### config.mk
export PLATFORM = ihp-sg13g2
export DESIGN_NAME = seq_divider
export DESIGN_NICKNAME = d
export VERILOG_FILES = /design/src/rtl/seq_divider.sv
export SDC_FILE = /design/constraint.sdc
export NUM_CORES = 1
export LEC_CHECK = 0
export BUFFER_PORTS_ARGS = -buffer_cell sg13g2_buf_1
export CORE_AREA = 22 22 261 264
export CTS_CLUSTER_DIAMETER = 30
export DETAILED_ROUTE_END_ITERATION = 10
export DIE_AREA = 0 0 283 286
export GPL_TIMING_DRIVEN = 0
export PLACE_DENSITY = 0.81
export SLEW_MARGIN = 10
export SYNTH_ARGS = -nofsm -noshare
export SYNTH_HDL_FRONTEND = slang
export SYNTH_SLANG_ARGS = --single-unit
### constraint.sdc
create_clock -name clk -period 3.7 [get_ports clk]
set_input_delay 0.555 -clock clk [delete_from_list [all_inputs] [get_ports clk]]
set_output_delay 0.555 -clock clk [all_outputs]
set_load 0.02 [all_outputs]
### src/rtl/seq_divider.sv
// Sequential signed divider: 64-bit dividend / 32-bit divisor, radix-2 restoring,
// one quotient bit per clock, valid/ready handshakes on both sides.
module seq_divider #(
  parameter int unsigned DW = 64,
  parameter int unsigned VW = 32
) (
  input  logic          clk,
  input  logic          rst_n,
  input  logic          in_valid,
  output logic          in_ready,
  input  logic [DW-1:0] dividend,
  input  logic [VW-1:0] divisor,
  output logic          out_valid,
  input  logic          out_ready,
  output logic [DW-1:0] quotient,
  output logic [VW-1:0] remainder,
  output logic          div_by_zero,
  output logic          overflow
);

  localparam int unsigned CW = $clog2(DW);

  typedef enum logic [1:0] {IDLE, CALC, DONE} state_t;

  state_t        state;
  logic [DW-1:0] dq;        // dividend bits shift out of the top, quotient bits shift in
  logic [VW-1:0] rem;
  logic [VW:0]   dvs_abs;
  logic          sign_q;
  logic          sign_r;
  logic          zero_div;
  logic          ovf_pend;
  logic [VW-1:0] raw_lo;
  logic [CW-1:0] count;

  logic [VW:0]   shifted;
  logic [VW:0]   diff;
  logic          qbit;
  logic [VW-1:0] rem_next;
  logic [DW-1:0] dq_next;
  logic [DW-1:0] dividend_abs;
  logic [VW:0]   divisor_abs;

  always_comb begin
    shifted      = {rem, dq[DW-1]};
    // partial remainder < 2*|divisor| <= 2^32, so bit VW of the difference is its sign
    diff         = shifted - dvs_abs;
    qbit         = ~diff[VW];
    rem_next     = qbit ? diff[VW-1:0] : shifted[VW-1:0];
    dq_next      = {dq[DW-2:0], qbit};
    dividend_abs = dividend[DW-1] ? -dividend : dividend;
    divisor_abs  = divisor[VW-1] ? -{divisor[VW-1], divisor} : {1'b0, divisor};
  end

  always_ff @(posedge clk or negedge rst_n) begin
    if (!rst_n) begin
      state       <= IDLE;
      in_ready    <= 1'b0;
      out_valid   <= 1'b0;
      quotient    <= '0;
      remainder   <= '0;
      div_by_zero <= 1'b0;
      overflow    <= 1'b0;
      dq          <= '0;
      rem         <= '0;
      dvs_abs     <= '0;
      sign_q      <= 1'b0;
      sign_r      <= 1'b0;
      zero_div    <= 1'b0;
      ovf_pend    <= 1'b0;
      raw_lo      <= '0;
      count       <= '0;
    end else begin
      case (state)
        IDLE: begin
          in_ready <= 1'b1;
          if (in_valid && in_ready) begin
            in_ready <= 1'b0;
            dq       <= dividend_abs;
            rem      <= '0;
            dvs_abs  <= divisor_abs;
            sign_q   <= dividend[DW-1] ^ divisor[VW-1];
            sign_r   <= dividend[DW-1];
            zero_div <= (divisor == '0);
            ovf_pend <= (dividend == {1'b1, {(DW-1){1'b0}}}) && (divisor == '1);
            raw_lo   <= dividend[VW-1:0];
            count    <= '0;
            state    <= CALC;
          end
        end
        CALC: begin
          // divide-by-zero takes one pass through CALC so its result appears one edge after acceptance
          if (zero_div) begin
            quotient    <= '1;
            remainder   <= raw_lo;
            div_by_zero <= 1'b1;
            overflow    <= 1'b0;
            out_valid   <= 1'b1;
            state       <= DONE;
          end else begin
            rem   <= rem_next;
            dq    <= dq_next;
            count <= count + 1'b1;
            if (count == CW'(DW - 1)) begin
              quotient    <= sign_q ? -dq_next : dq_next;
              remainder   <= sign_r ? -rem_next : rem_next;
              div_by_zero <= 1'b0;
              overflow    <= ovf_pend;
              out_valid   <= 1'b1;
              state       <= DONE;
            end
          end
        end
        DONE: begin
          if (out_ready) begin
            out_valid <= 1'b0;
            in_ready  <= 1'b1;
            state     <= IDLE;
          end
        end
        default: state <= IDLE;
      endcase
    end
  end

endmodule

# Word level (Yosys, flattened, before mapping)
# Index checks and enable logic that the tools add are counted.
# word_totals
elab_cells	81
out_inout_bits	100
input_bits	100
reg_bits	273
# classes
n_eq_ne	9
n_addsub	6
bitwise	2
mux	34
reduce_logical	14
# ops
op	n
$mux 64	6
$mux 32	6
$neg 64->64	2
$pmux 64 s2	1
$eq 64x64->1 const B	1
$pmux 32 s2	1
$mux 33	1
$neg 33->33	1
$sub 33x33->33	1
$eq 32x32->1 const B	1
$logic_not 32->1	1
$neg 32->32	1
$mux 6	2
$pmux 6 s2	1
$mux 1	9
$reduce_and 3->1	3
$mux 2	4
$reduce_bool 2->1	4
$add 6x1->6 const B	1
$eq 6x6->1 const B	1
$ne 2x2->1 const B	3
$pmux 2 s3	1
$reduce_and 2->1	3
$pmux 1 s2	2
other kinds (7)	8

# Longest topological paths before layout
# Gate-level depths: netlist of the first run.
# logic_depth
ltp_word	6
depth_mapped	25
ltp_nobuf	15

# Worst setup path before layout of the first run
# No wires, ideal clock.
# synth_path
path_kind	reg2reg
from	reg dq[63]
to	reg remainder[31]
arrival_ps	3112
path_stages_with_launch	24
t_required_ps	3576
synth_period_minus_slack_ps	3236
slack_ps	464
setup_ps	124
path_buffers	8
path_cell_list	dfrbpq_1 > buf_16 > nand2b_2 > a221oi_1 > a221oi_1 > buf_4 > a221oi_1 > buf_4 > nand3b_1 > nand3_1 > buf_4 > a221oi_1 > buf_8 > mux2_1 > a221oi_1 > nand4_1 > buf_2 > nor4_2 > nand3_1 > buf_4 > or4_1 > buf_4 > and4_1 > or4_1
# synth_via
elab_chain_len	6
# synth_rtl
element	line	source
start: declaration	26	logic [DW-1:0] dq;
start signal: assignment	79	dq <= dividend_abs;
start signal: assignment	102	dq <= dq_next;
$sub 33x33->33	47	diff = shifted - dvs_abs;
$mux 32 *	49	rem_next = qbit ? diff[VW-1:0] : shifted[VW-1:0];
$neg 32->32	106	remainder <= sign_r ? -rem_next : rem_next;
$mux 32 *	106	
$mux 32 *	104	if (count == CW'(DW - 1)) begin
$mux 32 *	93	if (zero_div) begin
end signal: assignment	95	remainder <= raw_lo;
end signal: assignment	106	
end: declaration	16	output logic [VW-1:0] remainder,
# Mark *: on every way between the ends. The rest lies on a longest branch, timed or not. The select of a mux whose other input is x is not followed.
# A chain may end at the register's enable or synchronous reset.

# Worst setup path in the final report of the first run
# layout_path
from	reg rem[1]
to	reg remainder[28]
# layout_via
elab_chain_len	6
# layout_rtl
element	line	source
start: declaration	27	logic [VW-1:0] rem;
start signal: assignment	101	rem <= rem_next;
$sub 33x33->33	47	
$mux 32 *	49	
$neg 32->32	106	
$mux 32 *	106	
$mux 32 *	104	
$mux 32 *	93	
# Marks and branches as above.

==> results of run 1 <==
-- logic make-up after synthesis --
group	after synthesis
xor gates and xnor gates	241
DFF	272
and+or+nand+nor	813
buffers and inverters	457
AOI/OAI and AO/OA	597
muxes	30
-- worst max-delay path, delay by kind of cell, from the launching register on --
family | cells | cell delay (ns)
simple gates | 10 | 1.43
flops | 1 | 0.17
compound gates | 5 | 0.87
buf+inv | 11 | 1.13
-- repair_timing --
| action | CTS | global route |
|---|---|---|
| gates resized for setup | 36 | 19 |
| setup buffers | 24 | 17 |
| endpoints found under the setup margin | 44 | 24 |
| pin swaps | 19 | 28 |
-- cell type report --
cell class / count / area share
Clock inverter: 29 / 0.00459
Multi-Input combinational cell: 1681 / 0.412
Inverter: 146 / 0.0190
Sequential cell: 272 / 0.318
Buffer: 307 / 0.0589
Timing Repair Buffer: 374 / 0.0701
Clock buffer: 115 / 0.117
-- flip-flops by register name (all words and copies together), names as in the netlist --
signal	flops
sign_q	1
dvs_abs	32
count	6
state	2
rem	32
quotient	64
ovf_pend	1
dq	64
raw_lo	32
zero_div	1
out_valid	1
sign_r	1
div_by_zero	1
remainder	32
in_ready	1
overflow	1
-- final timing paths --
check | from | to | slack, ns | depth (start not counted)
worst max-delay path | rem[1] | remainder[28] | -0.04 | 26
worst min-delay path | dvs_abs[11] | dvs_abs[11] | 0.29 | 2
worst max register to register | rem[1] | remainder[28] | -0.04 | 26
worst min register to register | dvs_abs[11] | dvs_abs[11] | 0.29 | 2
max in group asynchronous | rst_n | raw_lo[22] | 2.09 | 6
min in group asynchronous | rst_n | rem[6] | 0.89 | 3
-- cells in the mapped netlist, drive strengths merged, types with 38 or more instances --
master,count,area [sq um]
o21ai,301,2730
nor2,151,1100
a22oi,109,1180
inv,146,795
nand3,54,490
xor2,147,2130
xnor2,94,1360
buf,311,2490
nand2,264,1920
dfrbpq,272,13300
nand4,38,414
nand2b,65,595
nor3,45,408
a21oi,125,1140
or2,42,381
-- power by group --
| group | switching (mW) | internal (mW) |
|---|---|---|
| registers | 0.457 | 5.81 |
| clock network | 1.46 | 4.25 |
| logic | 5.64 | 3.73 |
| total | 7.55 | 13.8 |
-- layer usage --
metal,part of all wire,GRT usage,vias up
Metal1,-,-,9277
Metal4,0.15,0.0439,57
Metal3,0.39,0.213,1653
Metal5,0.0045,0.000422,-
Metal2,0.45,0.382,9356
-- stage by stage --
| stage | hold slack (ns) | utilization |
|---|---|---|
| after CTS | 0.287 | 0.734 |
| after global routing | 0.307 | 0.737 |
| final | 0.293 | 0.737 |
| after floorplan | 0.260 | - |
| after global placement | 0.274 | 0.616 |
| after detailed placement | 0.287 | 0.637 |
==> run_results.csv, run 1 <==
group,metric,value,unit
yosys,synth-xor-area-share,0.104,
clock_network,cts.path.max_buffers,3,
place,gpl.final_weighted_congestion,0.562,
timing,max_clock_freq,267,MHz
floorplan,tap-cell-count,0,
global_route,grt_max_degree,17,
yosys,synth_compound_area_frac,0.175,
power,power.ir.vdd_worst,11200,uV
timing,totalNegativeSetupSlack,-0.0974,ns
detailed_routing,wl_metal2,44.3,mm
outcome,status,"finished with violations",
yosys,main_combinational_cell_family_by_area_after_synthesis,"simple AND/OR/NAND/NOR gates",
detailed_routing,drt_iter0_markers,2033,
yosys,synth_nets,2510,
worst_setup_path,timing.critical_path.from_type,"flip-flop",
global_route,first_global_vias,18871,
finish,multi_input_comb_area,0.0172,sq mm
global_route,global_route.usage.total,0.154,
finish,design_area,0.0419,sq mm
detailed_routing,detail_route_antenna_nets,0,
yosys,synthesis.instances,2410,
worst_setup_path,worstPathRequired,3.98,ns
job,drv_cap,0,
outcome,violations,"max-fanout violations, negative setup slack",
clock_network,number_of_clock_sinks,272,
floorplan,fp.dieArea,0.0809,sq mm
place,dp_worst_setup_slack,-1.01,ns
floorplan,row_count,63,
clock_network,clkSlewWorstSetupHoldPaths,0.02,ns
worst_setup_path,critPathSlowestCell,"sg13g2_a221oi_1",
floorplan,die_width,283,um
yosys,netlist_area,0.0338,sq mm
timing,timing_worst_slew_pin_value,0.524,ns
power,power.leakage,1290,nW
worst_setup_path,timing.critical_path.to_type,"flip-flop",
yosys,synth_simple_gate_area_share,0.213,
timing,finClkSkew,0.0189,ns
timing,hold_violations,0,
place,numPortBuffers,167,
clock_network,cts_tree,"built",
detailed_routing,drt-vias-per-instance,6.96,
finish,nets,2969,
global_route,grt_overflow_total,0,
global_route,grt_pass1_wl,142,mm
floorplan,io_pins,200,
finish,post_route_cells_drive_above_1_share,0.0732,
timing,timing_max_transition_violations_final,0,
timing,setup_viol,3,
detailed_routing,routedWlPerCell,33.6,um
detailed_routing,post-route-drc-count,0,
yosys,ys_seq_area_frac,0.395,
place,placedCellCount,2743,
finish,layout.cells.most_common,"sg13g2_buf_1",
power,report.power.total,21.3,mW
yosys,yosys_warnings,1,
place,cell_area_placed,0.0362,sq mm
yosys,postSynthAreaPerCell,14.0,sq um
finish,syn2layout_area_growth,24.0,%
yosys,ys_ff_latch,272,
detailed_routing,drtPass1Iterations,5,
detailed_routing,dr_wl_metal4,15.2,mm
finish,nFillCells,2413,
yosys,ys_types,36,
timing,timing.final.ws_setup,-0.0385,ns
clock_network,root_buffer,"sg13g2_buf_8",
floorplan,die-height,286,um
worst_setup_path,crit_top_cell,"sg13g2_a221oi_1",
yosys,ys_dominant_reg_cell,"sg13g2_dfrbpq_1",
worst_setup_path,worstPathMaxFanout,8,
global_route,antenna_found_initial,0,
clock_network,cts_made_buffers,87,
power,power_density,510,mW/mm^2
clock_network,clock_latency,0.41,ns
worst_setup_path,crit_type,"reg -> reg",
finish,final_cells,2924,
timing,timing.final.crit_period,3.74,ns
worst_setup_path,crit_path_max_incr_delay,0.33,ns
timing,grt_setup_unrepaired,"yes",
yosys,yosys-mux-area-fraction,0.0161,
timing,slew_headroom,0.791,
place,dp.final_hpwl,74.3,mm
clock_network,cts.hold.buffers_added,0,
finish,seqCellArea,0.0133,sq mm
floorplan,starting_density_of_the_core,0.594,
hold_path,timing.hold.worst.class,"reg -> reg",
timing,drv_fanout,1,
worst_setup_path,arrival,4.02,ns
clock_network,cts_htree_levels,4,
detailed_routing,route.metal3.wl,38.2,mm
floorplan,floorplan.core_area,0.0568,sq mm
finish,diode_insertion_count_for_antenna_repair,0,
detailed_routing,finalWirelength,98.1,mm
timing,post-route-period-util,1.01,
detailed_routing,vias,20343,
finish,final_cell_mix,"sg13g2_buf_1, sg13g2_o21ai_1, sg13g2_dfrbpq_1",
Power figures use the tool's default switching activity.
==> run 2: changes to the inputs <==
- SETUP_SLACK_MARGIN: not set -> 0.15
==> run_results.csv, run 2 (same netlist as run 1, synthesis figures left out) <==
group,metric,value,unit
outcome,status,"finished with violations",
outcome,violations,"max-fanout violations, negative setup slack",
clock_network,clock_latency,0.41,ns
timing,setup_viol,11,
global_route,global_route.usage.total,0.156,
timing,grt_setup_unrepaired,"yes",
floorplan,fp.dieArea,0.0809,sq mm
global_route,busiest_layer,"Metal2",
place,gpl.final_weighted_congestion,0.562,
clock_network,clkSlewWorstSetupHoldPaths,0.02,ns
place,numPortBuffers,167,
detailed_routing,finalWirelength,101,mm
clock_network,root_buffer,"sg13g2_buf_8",
detailed_routing,vias,20826,
place,dp.final_hpwl,74.3,mm
power,power_density,510,mW/mm^2
finish,layout.cells.most_common,"sg13g2_buf_1",
global_route,grt_overflow_total,0,
worst_setup_path,worstPathMaxFanout,6,
timing,drv_fanout,1,
detailed_routing,drt-vias-per-instance,7.00,
timing,timing.final.ws_setup,-0.204,ns
global_route,grt_max_degree,17,
floorplan,io_pins,200,
global_route,globalRoutemetal3Util,0.215,
clock_network,cts_made_buffers,87,
finish,nets,3022,
global_route,first_global_vias,19078,
power,report.power.total,21.7,mW
clock_network,cts_tree,"built",
detailed_routing,drtPass1Iterations,5,
timing,hold-worst-slack,0.292,ns
timing,timing.final.crit_period,3.90,ns
global_route,antenna_found_initial,0,
worst_setup_path,crit_type,"reg -> reg",
detailed_routing,detail_route_antenna_nets,0,
finish,design_area,0.0425,sq mm
finish,diode_insertion_count_for_antenna_repair,0,
clock_network,cts.hold.buffers_added,0,
global_route,grtUsagemetal4,0.0487,
finish,post_route_cells_drive_above_1_share,0.0813,
timing,max_clock_freq,256,MHz
detailed_routing,routedWlPerCell,34.0,um
worst_setup_path,arrival,4.17,ns
floorplan,die-height,286,um
floorplan,starting_density_of_the_core,0.594,
floorplan,row_count,63,
finish,final_cell_mix,"sg13g2_buf_1, sg13g2_o21ai_1, sg13g2_dfrbpq_1",
global_route,groute.layer.metal2.usage,0.386,
job,drv_cap,0,
place,dp_worst_setup_slack,-1.01,ns
detailed_routing,post-route-drc-count,0,
place,cell_area_placed,0.0362,sq mm
power,power.leakage,1280,nW
finish,multi_input_comb_area,0.0173,sq mm
timing,hold_violations,0,
timing,finClkSkew,0.0172,ns
timing,timing_worst_slew_pin_value,0.629,ns
worst_setup_path,timing.critical_path.from_type,"flip-flop",
finish,seqCellArea,0.0133,sq mm
global_route,grt_pass1_wl,145,mm
hold_path,timing.hold.worst.class,"reg -> reg",
floorplan,floorplan.core_area,0.0568,sq mm
power,power.ir.vdd_worst,11500,uV
detailed_routing,drt_iter0_markers,2118,
clock_network,number_of_clock_sinks,272,
worst_setup_path,worstPathRequired,3.96,ns
timing,slew_headroom,0.749,
finish,nFillCells,2309,
worst_setup_path,timing.critical_path.to_type,"flip-flop",
finish,syn2layout_area_growth,25.7,%
timing,totalNegativeSetupSlack,-1.50,ns
clock_network,cts_htree_levels,4,
timing,post-route-period-util,1.06,
floorplan,die_width,283,um
finish,largestRegisters,"dq: 64 flops, quotient: 64 flops",
clock_network,cts.path.max_buffers,3,
timing,timing_max_transition_violations_final,0,
floorplan,tap-cell-count,0,
[run 2: worst paths after layout]
| kind | cells after the start | startpoint | end | slack [ns] |
|---|---|---|---|---|
| setup / recovery | 24 | dq[63] | remainder[24] | -0.20 |
| hold / removal | 2 | quotient[59] | quotient[59] | 0.29 |
| setup reg to reg | 24 | dq[63] | remainder[24] | -0.20 |
| hold reg to reg | 2 | quotient[59] | quotient[59] | 0.29 |
| max in group asynchronous | 6 | rst_n | raw_lo[28] | 2.07 |
| min in group asynchronous | 3 | rst_n | rem[6] | 0.88 |
[run 2: through the flow]
step	cells	util
2_1_floorplan	2410	-
3_3_place_gp	2577	0.616
3_5_place_dp	2743	0.637
4_1_cts	2938	0.738
5_1_grt	2977	0.747
6_report	2977	0.747
[run 2: area by class of cell]
cell class                      count  share of cell area
Sequential cell                   272               0.314
Clock inverter                     29             0.00453
Clock buffer                      115               0.116
Buffer                            311              0.0615
Inverter                          146              0.0187
Multi-Input combinational cell   1681               0.407
Timing Repair Buffer              423              0.0782
[run 2: what timing repair did]
action / CTS / global route
endpoints found under the setup margin: 55 / 55
setup buffers: 51 / 39
gates cloned: 0 / 0
pin swaps: 33 / 55
resized for setup: 45 / 41
[run 2: critical path, cell delays in order (launching register included)]
cell and delay (ns):
sg13g2_dfrbpq_2 0.19, sg13g2_buf_16 0.08, sg13g2_nand2b_2 0.15, sg13g2_a221oi_1 0.24
sg13g2_a221oi_1 0.15, sg13g2_buf_4 0.11, sg13g2_a221oi_1 0.16, sg13g2_buf_4 0.15
sg13g2_nand3b_1 0.11, sg13g2_nand3_1 0.09, sg13g2_buf_4 0.10, sg13g2_buf_1 0.14
sg13g2_a221oi_1 0.38, sg13g2_xor2_1 0.24, sg13g2_a21oi_2 0.17, sg13g2_nand4_1 0.18
sg13g2_buf_2 0.13, sg13g2_nor4_2 0.16, sg13g2_nand3_1 0.14, sg13g2_buf_4 0.13
sg13g2_buf_8 0.08, sg13g2_o21ai_1 0.12, sg13g2_buf_2 0.13, sg13g2_xnor2_1 0.15
sg13g2_a21oi_1 0.11
[run 2: metal layers]
metal	up-vias	wire length (um)
Metal2	9552	44800
Metal4	59	17200
Metal1	9393	-
Metal3	1822	38700
Metal5	-	543
[run 2: report_power, final]
part           switching, mW  internal [mW]  total [mW]
Combinational           5.80           3.89        9.69
Sequential             0.455           5.80        6.26
Clock                   1.46           4.25        5.72
Total                   7.72           13.9        21.7
==> run 3: changes to the inputs <==
- ABC_AREA: not set -> 1
- CORE_AREA: 22 22 261 264 -> 22 22 253 256
- DIE_AREA: 0 0 283 286 -> 0 0 275 278
- PLACE_DENSITY: 0.81 -> 0.82
==> run_results.csv, run 3 <==
group,metric,value,unit
yosys,post-synth-top-area-fraction,0.421,
worst_setup_path,timing.critical_path.from_type,"flip-flop",
power,power.ir.vdd_worst,11300,uV
power,power_density,544,mW/mm^2
outcome,violations,"max-fanout violations, negative setup slack",
detailed_routing,dr_wl_metal4,45.0,mm
global_route,first_global_vias,22451,
floorplan,io_pins,200,
detailed_routing,drt-vias-per-instance,7.94,
yosys,yosys_warnings,1,
global_route,grt_overflow_total,0,
worst_setup_path,worstPathMaxFanout,8,
detailed_routing,vias,28085,
yosys,ys_seq_area_frac,0.421,
global_route,global_route.usage.total,0.208,
yosys,netlist_area,0.0317,sq mm
timing,setup_viol,165,
floorplan,die-height,278,um
detailed_routing,routedWlPerCell,44.1,um
yosys,yosys-top-cells-area,"sg13g2_dfrbpq_1, sg13g2_o21ai_1, sg13g2_nand2_1, sg13g2_xnor2_1, sg13g2_inv_1",
finish,nFillCells,1154,
timing,finClkSkew,0.0184,ns
timing,hold_violations,0,
yosys,ys_ff_latch,272,
timing,grt_setup_unrepaired,"yes",
timing,hold-worst-slack,0.295,ns
detailed_routing,drt_iter0_markers,4837,
clock_network,clkSlewWorstSetupHoldPaths,0.02,ns
yosys,yosys.cell_count.top_type,"sg13g2_o21ai_1",
detailed_routing,wl_metal2,51.4,mm
clock_network,cts.path.max_buffers,3,
finish,syn2layout_area_growth,46.8,%
finish,final_cell_mix,"sg13g2_buf_1, sg13g2_o21ai_1, sg13g2_inv_1",
floorplan,die_width,275,um
timing,timing.final.ws_setup,-2.40,ns
clock_network,cts_tree,"built",
clock_network,cts_htree_levels,4,
detailed_routing,drtPass1Iterations,6,
yosys,ys_types,34,
worst_setup_path,crit_type,"reg -> reg",
detailed_routing,finalWirelength,156,mm
yosys,netlist.top_cell.by_area,"sg13g2_dfrbpq_1",
detailed_routing,route.top_layer_used,"Metal5",
timing,post-route-period-util,1.65,
place,dp_worst_setup_slack,-1.27,ns
timing,max_clock_freq,164,MHz
clock_network,clock_latency,0.42,ns
hold_path,timing.hold.worst.class,"reg -> reg",
timing,timing_max_transition_violations_final,0,
place,dp.final_hpwl,67.3,mm
outcome,status,"finished with violations",
timing,totalNegativeSetupSlack,-234.02,ns
floorplan,row_count,61,
job,drv_cap,0,
worst_setup_path,arrival,6.33,ns
detailed_routing,detail_route_antenna_nets,0,
finish,post_route_cells_drive_above_1_share,0.187,
floorplan,fp.dieArea,0.0765,sq mm
finish,diode_insertion_count_for_antenna_repair,0,
yosys,synthesis.instances,2344,
global_route,grt_max_degree,17,
clock_network,root_buffer,"sg13g2_buf_8",
yosys,ys_dominant_reg_cell,"sg13g2_dfrbpq_1",
finish,design_area,0.0465,sq mm
yosys,synth_nets,2444,
place,placedCellCount,2671,
power,power.leakage,1020,nW
clock_network,number_of_clock_sinks,272,
floorplan,floorplan.core_area,0.0532,sq mm
finish,layout.cells.most_common,"sg13g2_buf_1",
clock_network,cts_made_buffers,95,
worst_setup_path,crit_path_max_incr_delay,0.23,ns
worst_setup_path,crit_top_cell,"sg13g2_nand2_2",
finish,final_cells,3536,
detailed_routing,route.metal3.wl,54.9,mm
place,gpl.final_weighted_congestion,0.564,
timing,timing_worst_slew_pin_value,0.480,ns
floorplan,tap-cell-count,0,
worst_setup_path,timing.critical_path.to_type,"flip-flop",
finish,nets,3582,
yosys,ys_top_cells_by_count,"sg13g2_o21ai_1, sg13g2_nand2_1, sg13g2_inv_1, sg13g2_dfrbpq_1, sg13g2_nor2_1",
detailed_routing,post-route-drc-count,0,
place,cell_area_placed,0.0341,sq mm
clock_network,cts.hold.buffers_added,0,
worst_setup_path,worstPathRequired,3.94,ns
floorplan,starting_density_of_the_core,0.595,
place,numPortBuffers,177,
global_route,antenna_found_initial,0,
timing,slew_headroom,0.809,
timing,drv_fanout,1,
worst_setup_path,critPathSlowestCell,"sg13g2_o21ai_1",
finish,largestRegisters,"dq: 64 flops, quotient: 64 flops",
global_route,grt_pass1_wl,179,mm
timing,timing.final.crit_period,6.10,ns
yosys,postSynthAreaPerCell,13.5,sq um
run 3: cell count changes in the layout (fill, tap and decap cells not counted), sizes merged, moves of 24 or more:
| cell | before | now |
|---|---|---|
| inv | 175 | 352 |
| a21oi | 125 | 172 |
| nand2b | 65 | 26 |
| xor2 | 147 | 28 |
| a22oi | 109 | 73 |
| nand2 | 264 | 352 |
| nor2 | 151 | 213 |
| buf | 849 | 1331 |
| mux2 | 30 | 6 |
| nand3 | 54 | 114 |
| a221oi | 34 | 1 |
| or2 | 42 | 0 |
| nor4 | 37 | 11 |
| o21ai | 301 | 339 |
run 3: cells by family (layout without fill, tap and decap cells):
logic type	after synthesis	count (layout)	share of synthesized area
flip-flops	272	272	0.421
AND/OR/NAND/NOR	829	829	0.217
AO/OA/AOI/OAI	602	602	0.179
buffers and inverters	491	1683	0.114
XOR/XNOR	144	144	0.0660
multiplexers	6	6	0.00344
run 3: area by class of cell:
cell class	count	area, sq um	area share
clock inverter	35	236	0.00507
sequential	272	13300	0.287
inverter	317	1860	0.0399
timing repair buffer	1041	8630	0.186
multi-input combinational	1581	15600	0.335
buffer	174	1960	0.0421
clock buffer	116	4940	0.106
run 3: metal layers:
layer   vias to the layer above  GRT usage
Metal5                        -    0.00348
Metal4                      805      0.114
Metal3                     4912      0.277
Metal2                    12209      0.475
Metal1                    10159          -
run 3: power breakdown:
group / internal [mW] / total (mW) / switching (mW)
Clock: 4.29 / 6.03 / 1.74
Sequential: 5.95 / 6.71 / 0.768
Combinational: 4.80 / 12.6 / 7.75
run 3: final timing paths:
path                             start      endpoint  slack, ns  cells past startpoint
hold reg to reg            quotient[4]   quotient[4]       0.29                      2
max in group asynchronous        rst_n   dvs_abs[11]       1.75                      6
hold / removal             quotient[4]   quotient[4]       0.29                      2
setup reg to reg                rem[0]  remainder[8]      -2.40                     55
min in group asynchronous        rst_n  quotient[62]       0.68                      2
setup / recovery                rem[0]  remainder[8]      -2.40                     55
run 3: repair_timing:
item,4_1_cts,5_1_grt
endpoints found under the setup margin,126,168
resized for setup,71,370
gates cloned,0,0
pin swaps,59,172
setup buffers,510,204
run 3: worst max-delay path: cells and delay by family, from the launching register on:
| family | cells | cell delay (ns) |
|---|---|---|
| simple gates | 26 | 2.75 |
| buf+inv | 24 | 2.09 |
| compound gates | 5 | 0.87 |
| flops | 1 | 0.19 |
run 3: metrics by stage:
stage	util	total power, mW
2_1_floorplan	-	11.3
3_3_place_gp	0.621	12.9
3_5_place_dp	0.641	13.3
4_1_cts	0.813	20.7
5_1_grt	0.874	25.5
6_report	0.874	25.3
